<file path="src/rtl/mem_port_arbiter.sv">
// Two-port arbiter in front of a single-ported RAM: port 0 is the CPU, port 1 a loader/DMA master.
// Round-robin on simultaneous requests by default; define MEM_ARB_FIXED_PRI_EN to give port 0 fixed priority.
module mem_port_arbiter #(
  parameter int AW     = 9,
  parameter int DW     = 16,
  parameter int RD_LAT = 1
) (
  input  logic          clk,
  input  logic          reset,
  input  logic [1:0]    m0_cmd,
  input  logic [AW-1:0] m0_addr,
  input  logic [DW-1:0] m0_wdata,
  output logic [DW-1:0] m0_rdata,
  output logic          m0_done,
  output logic          m0_stall,
  input  logic [1:0]    m1_cmd,
  input  logic [AW-1:0] m1_addr,
  input  logic [DW-1:0] m1_wdata,
  output logic [DW-1:0] m1_rdata,
  output logic          m1_done,
  output logic          m1_stall,
  output logic [1:0]    mem_cmd,
  output logic [AW-1:0] mem_addr,
  output logic [DW-1:0] mem_wdata,
  input  logic [DW-1:0] mem_rdata,
  output logic          grant
);

  localparam logic [1:0] CMD_NONE  = 2'b00;
  localparam logic [1:0] CMD_READ  = 2'b01;
  localparam logic [1:0] CMD_WRITE = 2'b10;
  localparam logic [2:0] RD_CNT    = 3'(RD_LAT);
  localparam logic [2:0] WR_CNT    = 3'd1;

  typedef enum logic [1:0] {
    ST_IDLE  = 2'b00,
    ST_ISSUE = 2'b01,
    ST_RESP  = 2'b10
  } state_t;

  state_t        state_q, state_d;
  logic [2:0]    cnt_q, cnt_d;
  logic          grant_q, grant_d;
  logic          last_q, last_d;
  logic          is_read_q, is_read_d;
  logic [1:0]    mem_cmd_q, mem_cmd_d;
  logic [AW-1:0] mem_addr_q, mem_addr_d;
  logic [DW-1:0] mem_wdata_q, mem_wdata_d;
  logic [DW-1:0] m0_rdata_q, m0_rdata_d;
  logic [DW-1:0] m1_rdata_q, m1_rdata_d;
  logic          m0_done_q, m0_done_d;
  logic          m1_done_q, m1_done_d;

  logic          m0_valid;
  logic          m1_valid;
  logic          sel_port;
  logic [1:0]    sel_cmd;
  logic [AW-1:0] sel_addr;
  logic [DW-1:0] sel_wdata;

  // 2'b11 is treated exactly like NONE
  assign m0_valid = (m0_cmd == CMD_READ) || (m0_cmd == CMD_WRITE);
  assign m1_valid = (m1_cmd == CMD_READ) || (m1_cmd == CMD_WRITE);

`ifdef MEM_ARB_FIXED_PRI_EN
  // Arbitration choice: CPU always wins a tie.
  always_comb begin
    if (m0_valid) begin
      sel_port = 1'b0;
    end else begin
      sel_port = 1'b1;
    end
  end
`else
  // Arbitration choice: on a tie, serve the port that was not served last.
  always_comb begin
    if (m0_valid && m1_valid) begin
      sel_port = ~last_q;
    end else if (m0_valid) begin
      sel_port = 1'b0;
    end else begin
      sel_port = 1'b1;
    end
  end
`endif

  // Request mux for the selected port.
  always_comb begin
    if (sel_port) begin
      sel_cmd   = m1_cmd;
      sel_addr  = m1_addr;
      sel_wdata = m1_wdata;
    end else begin
      sel_cmd   = m0_cmd;
      sel_addr  = m0_addr;
      sel_wdata = m0_wdata;
    end
  end

  // Next-state and datapath updates for the IDLE -> ISSUE -> RESP sequence.
  always_comb begin
    state_d     = state_q;
    cnt_d       = cnt_q;
    grant_d     = grant_q;
    last_d      = last_q;
    is_read_d   = is_read_q;
    mem_cmd_d   = mem_cmd_q;
    mem_addr_d  = mem_addr_q;
    mem_wdata_d = mem_wdata_q;
    m0_rdata_d  = m0_rdata_q;
    m1_rdata_d  = m1_rdata_q;
    m0_done_d   = 1'b0;
    m1_done_d   = 1'b0;

    case (state_q)
      ST_IDLE: begin
        mem_cmd_d = CMD_NONE;
        if (m0_valid || m1_valid) begin
          // mem_* registers double as the latched copy of the request
          grant_d     = sel_port;
          is_read_d   = (sel_cmd == CMD_READ);
          mem_cmd_d   = sel_cmd;
          mem_addr_d  = sel_addr;
          mem_wdata_d = sel_wdata;
          cnt_d       = (sel_cmd == CMD_READ) ? RD_CNT : WR_CNT;
          state_d     = ST_ISSUE;
        end else begin
          state_d = ST_IDLE;
        end
      end

      ST_ISSUE: begin
        if (cnt_q <= 3'd1) begin
          mem_cmd_d = CMD_NONE;
          state_d   = ST_RESP;
          if (grant_q) begin
            m1_done_d = 1'b1;
          end else begin
            m0_done_d = 1'b1;
          end
        end else begin
          cnt_d   = cnt_q - 3'd1;
          state_d = ST_ISSUE;
        end
      end

      ST_RESP: begin
        mem_cmd_d = CMD_NONE;
        last_d    = grant_q;
        state_d   = ST_IDLE;
        if (is_read_q) begin
          if (grant_q) begin
            m1_rdata_d = mem_rdata;
          end else begin
            m0_rdata_d = mem_rdata;
          end
        end else begin
          m0_rdata_d = m0_rdata_q;
        end
      end

      default: begin
        mem_cmd_d = CMD_NONE;
        state_d   = ST_IDLE;
      end
    endcase
  end

  // State and output registers; reset abandons any transaction in flight.
  always_ff @(posedge clk) begin
    if (reset) begin
      state_q     <= ST_IDLE;
      cnt_q       <= 3'd0;
      grant_q     <= 1'b0;
      last_q      <= 1'b1;
      is_read_q   <= 1'b0;
      mem_cmd_q   <= CMD_NONE;
      mem_addr_q  <= {AW{1'b0}};
      mem_wdata_q <= {DW{1'b0}};
      m0_rdata_q  <= {DW{1'b0}};
      m1_rdata_q  <= {DW{1'b0}};
      m0_done_q   <= 1'b0;
      m1_done_q   <= 1'b0;
    end else begin
      state_q     <= state_d;
      cnt_q       <= cnt_d;
      grant_q     <= grant_d;
      last_q      <= last_d;
      is_read_q   <= is_read_d;
      mem_cmd_q   <= mem_cmd_d;
      mem_addr_q  <= mem_addr_d;
      mem_wdata_q <= mem_wdata_d;
      m0_rdata_q  <= m0_rdata_d;
      m1_rdata_q  <= m1_rdata_d;
      m0_done_q   <= m0_done_d;
      m1_done_q   <= m1_done_d;
    end
  end

  assign mem_cmd   = mem_cmd_q;
  assign mem_addr  = mem_addr_q;
  assign mem_wdata = mem_wdata_q;
  assign m0_rdata  = m0_rdata_q;
  assign m1_rdata  = m1_rdata_q;
  assign m0_done   = m0_done_q;
  assign m1_done   = m1_done_q;
  assign grant     = grant_q;

  // Stall drops in the done cycle even if the requester still holds its command
  assign m0_stall  = m0_valid && !m0_done_q;
  assign m1_stall  = m1_valid && !m1_done_q;

endmodule

</file>
<file path="config.mk">
export PLATFORM = ihp-sg13g2
export DESIGN_NAME = mem_port_arbiter
export DESIGN_NICKNAME = d
export VERILOG_FILES = /design/src/rtl/mem_port_arbiter.sv
export SDC_FILE = /design/constraint.sdc
export NUM_CORES = 1
export LEC_CHECK = 0
export BUFFER_PORTS_ARGS = -buffer_cell sg13g2_buf_2
export CAP_MARGIN = 0
export CORE_UTILIZATION = 54
export DETAILED_ROUTE_END_ITERATION = 8
export GPL_TIMING_DRIVEN = 1
export PLACE_DENSITY = 0.95
export REMOVE_ABC_BUFFERS = 1
export SETUP_SLACK_MARGIN = 0.02
export SLEW_MARGIN = 10
export SYNTH_ARGS = -nofsm -noshare
export SYNTH_HDL_FRONTEND = slang
export SYNTH_SLANG_ARGS = --single-unit
</file>
<file path="constraint.sdc">
create_clock -name clk -period 3.1 [get_ports clk]
set_input_delay 0.465 -clock clk [delete_from_list [all_inputs] [get_ports clk]]
set_output_delay 0.465 -clock clk [all_outputs]
set_load 0.01 [all_outputs]
</file>
==> results list <==
- Setup TNS after final layout: 0 ns
* Routed wl Metal3: 4870 um
* # IOs: 136
- Gates resized, CTS repair: 0
- Routed length per instance: 23.9 um
- Pins over their fanout limit: 1
- Setup violations remaining at the end of the flow were counted as 0.
- Number of buffer cells added on primary ports: 135
* Routed WL: 14200 um
- Most used cell along the critical path: sg13g2_buf_1
- Headroom to the max-slew limit: 88.9%
- Via total after detailed routing: 3261
- From left edge to right edge, the die measures 140 um.
- After global routing the overflow that remains totals 0.
- Count of hold-fix buffers inserted at cts: 0
- Initial DRC count: 286
- CTS Buf Count: 17
- Inst Count DP: 565
* CTS clock-pin slew for the worst setup and hold paths: 0.03 ns
- Unrepaired setup endpoints after global routing: false
- Effective utilization at floorplan: 55.7%
- Arrival @ worst endpoint: 1.70 ns
- Power Total: 2.23 mW
* Post-synthesis cell area: 0.00595 mm^2
- In the final design database the tool counted 656 nets.
* Syn Area/Cell: 16.6 um^2
- The initial antenna violation count was 0.
* Worst Tran Pin Value: 0.279 ns
* Core ar.: 0.0107 mm^2
- H-Tree Depth: 4
* Gpl congestion: 0.560
* Count of unique library cells instantiated by Yosys: 24
- For the finished layout, the period the worst path requires is 1.52 ns.
* # clock sinks: 69
- Crit end category: flip-flop
- Run status: finished, violations left
- Post-layout util: 76.1%
- Min-Delay Path Class: reg2reg
* Vertical extent of the die: 140 um
* Power density over the cells: 275 mW/mm^2
- Clock latency at the later pin of the worst-skew pair: 0.33 ns
- Number of search-and-repair iterations in the first detailed-routing pass: 4
* Number of buffers on the longest clock path: 2
- Compared with the post-synthesis result, the final layout area differs by 36.5%.
- In this run the static leakage power is 208 nW.
* Clock root buffer: sg13g2_buf_4
* Global-route wire length before repair: 22100 um
* Fin Clk Skew: 0.00350 ns
- Commonest non-fill, non-tap cells in the layout: 135 x sg13g2_buf_2, 69 x sg13g2_dfrbpq_1, 69 x sg13g2_tiehi
- For the worst setup path, the data required time is 3.28 ns.
- Final-report hold violation count: 0
* Number of warnings issued by yosys: 1
* Antenna diodes: 0
- Share of post-route cells with drive strength above 1: 25.6%
* Fraction of the yosys area taken by sequential cells: 56.8%
- Metal4 wire length: 573 um
* Post-route insts no fill: 593
- Post-detail-place hpwl: 11700 um
- For this run, design rule violations remaining after detail routing come to 0.
- Commonest non-fill, non-tap cell in the layout: sg13g2_buf_2
* Post-Syn Instances: 358
- Using the TritonRoute via totals, the vias-per-cell ratio works out to 5.50.
* Max-slew violation total from the final report: 0
- Metal2 Routed Length: 8750 um
- For this run, the top clock speed supported by timing is 658 MHz.
- Number of well-tap cells placed: 0
- Max Fanout on Critical Path: 8
- Across the VDD grid, the largest voltage drop is 3730 uV.
- Crit path cell chain: buf_2 > xnor2_1 > o21ai_1 > buf_1 > buf_1 > a221oi_1 > nor3_1
* Die area: 0.0196 mm^2
* Number of global-route vias before repair: 3221
- Yosys reg bits: 69
* Count of max-cap constraint violations: 0
* Number of buffers added for setup after CTS: 0
* Number of routed nets with antenna violations: 0
- Overall fraction of global-route tracks in use: 10.1%
- Tcrit/Tclk final: 49.0%
- The worst setup path is launched from an input pin.
- TritonCTS built the clock tree.
* Maximum number of pins on one net before global-route repair: 17
* CP Class: in2reg
- The largest single stage delay on the critical path is 0.28 ns.
- Violations in the final reports: fanout limit
- Row generation in the floorplan step produced 27 rows.
- Worst path slowest cell: sg13g2_o21ai_1
-- power by group --
part	internal [mW]	switching (mW)
Clock	0.399	0.247
Sequential	1.29	0.0268
Combinational	0.115	0.155
-- sequential cells by signal (all words and copies together) (netlist names), 2 cells and up --
signal	flops
mem_addr	9
mem_cmd	2
m1_rdata	16
state_q	2
mem_wdata	16
m0_rdata	16
cnt_q	3
-- path summary, 6_finish.rpt --
path | depth (start not counted) | slack [ns] | to | startpoint
worst min register to register | 1 | 0.29 | state_q[0]$_SDFF_PP0_ | state_q[1]$_SDFF_PP0_
worst max-delay path | 7 | 1.58 | mem_wdata[1]$_SDFFE_PP0P_ | m1_cmd[0]
worst max register to register | 7 | 1.75 | mem_wdata[1]$_SDFFE_PP0P_ | state_q[1]$_SDFF_PP0_
worst min-delay path | 1 | 0.29 | state_q[0]$_SDFF_PP0_ | state_q[1]$_SDFF_PP0_
-- synthesized netlist by cell type (all sizes together) --
cell    number  area share (%)
inv          5            0.46
o21ai        4            0.61
a21o         2            0.43
xor2         1            0.24
nand4        1            0.18
a21oi       40             6.1
and2        27             4.1
and3         2            0.43
a221oi      26             6.3
buf         30             4.1
nor4         2            0.37
tiehi        1            0.12
nand3b       1            0.21
nand2       68             8.3
nor2b        5            0.76
or2          4            0.61
nor3        29             4.4
nor2        34             4.1
xnor2        2            0.49
nand2b       1            0.15
nand3        4            0.61
dfrbpq      69              57
-- cells by family after synthesis --
logic type	count (synthesis)	share of synthesized area [%]
simple gates	178	24.3
compound gates	72	13.5
flops	69	56.8
buf+inv	35	4.57
xor+xnor	3	0.732
other cells	1	0.122
-- per-stage QoR --
stage / setup WS [ns] / instance area, um^2 / hold slack, ns
2_1_floorplan: 1.14 / 6200 / 0.252
3_3_place_gp: 1.40 / 7670 / 0.267
3_5_place_dp: 1.28 / 7670 / 0.279
4_1_cts: 1.62 / 8120 / 0.290
5_1_grt: 1.48 / 8120 / 0.298
6_report: 1.58 / 8120 / 0.292
-- layout make-up --
cell class | instances | area [um^2]
Sequential cell | 69 | 3380
Fill cell | 473 | 2560
Multi-Input combinational cell | 253 | 2290
Timing Repair Buffer | 169 | 1470
Tie cell | 69 | 501
Clock buffer | 17 | 392
Clock inverter | 11 | 59.9
Inverter | 5 | 27.2
-- layer usage --
| layer | vias to the layer above | global-route usage, % | part of all wire (%) |
|---|---|---|---|
| Metal1 | 1672 | - | - |
| Metal2 | 1474 | 30.9 | 62 |
| Metal3 | 115 | 11.9 | 34 |
| Metal4 | 0 | 0 | 4.0 |
| Metal5 | - | 0 | 0 |
-- critical path, delay by kind of cell --
kind            cells  cell delay [ns]
compound gates      2             0.42
buf+inv             3             0.50
simple gates        1             0.14
xor+xnor            1             0.18
Note: power is estimated with default switching activity, not from simulation.
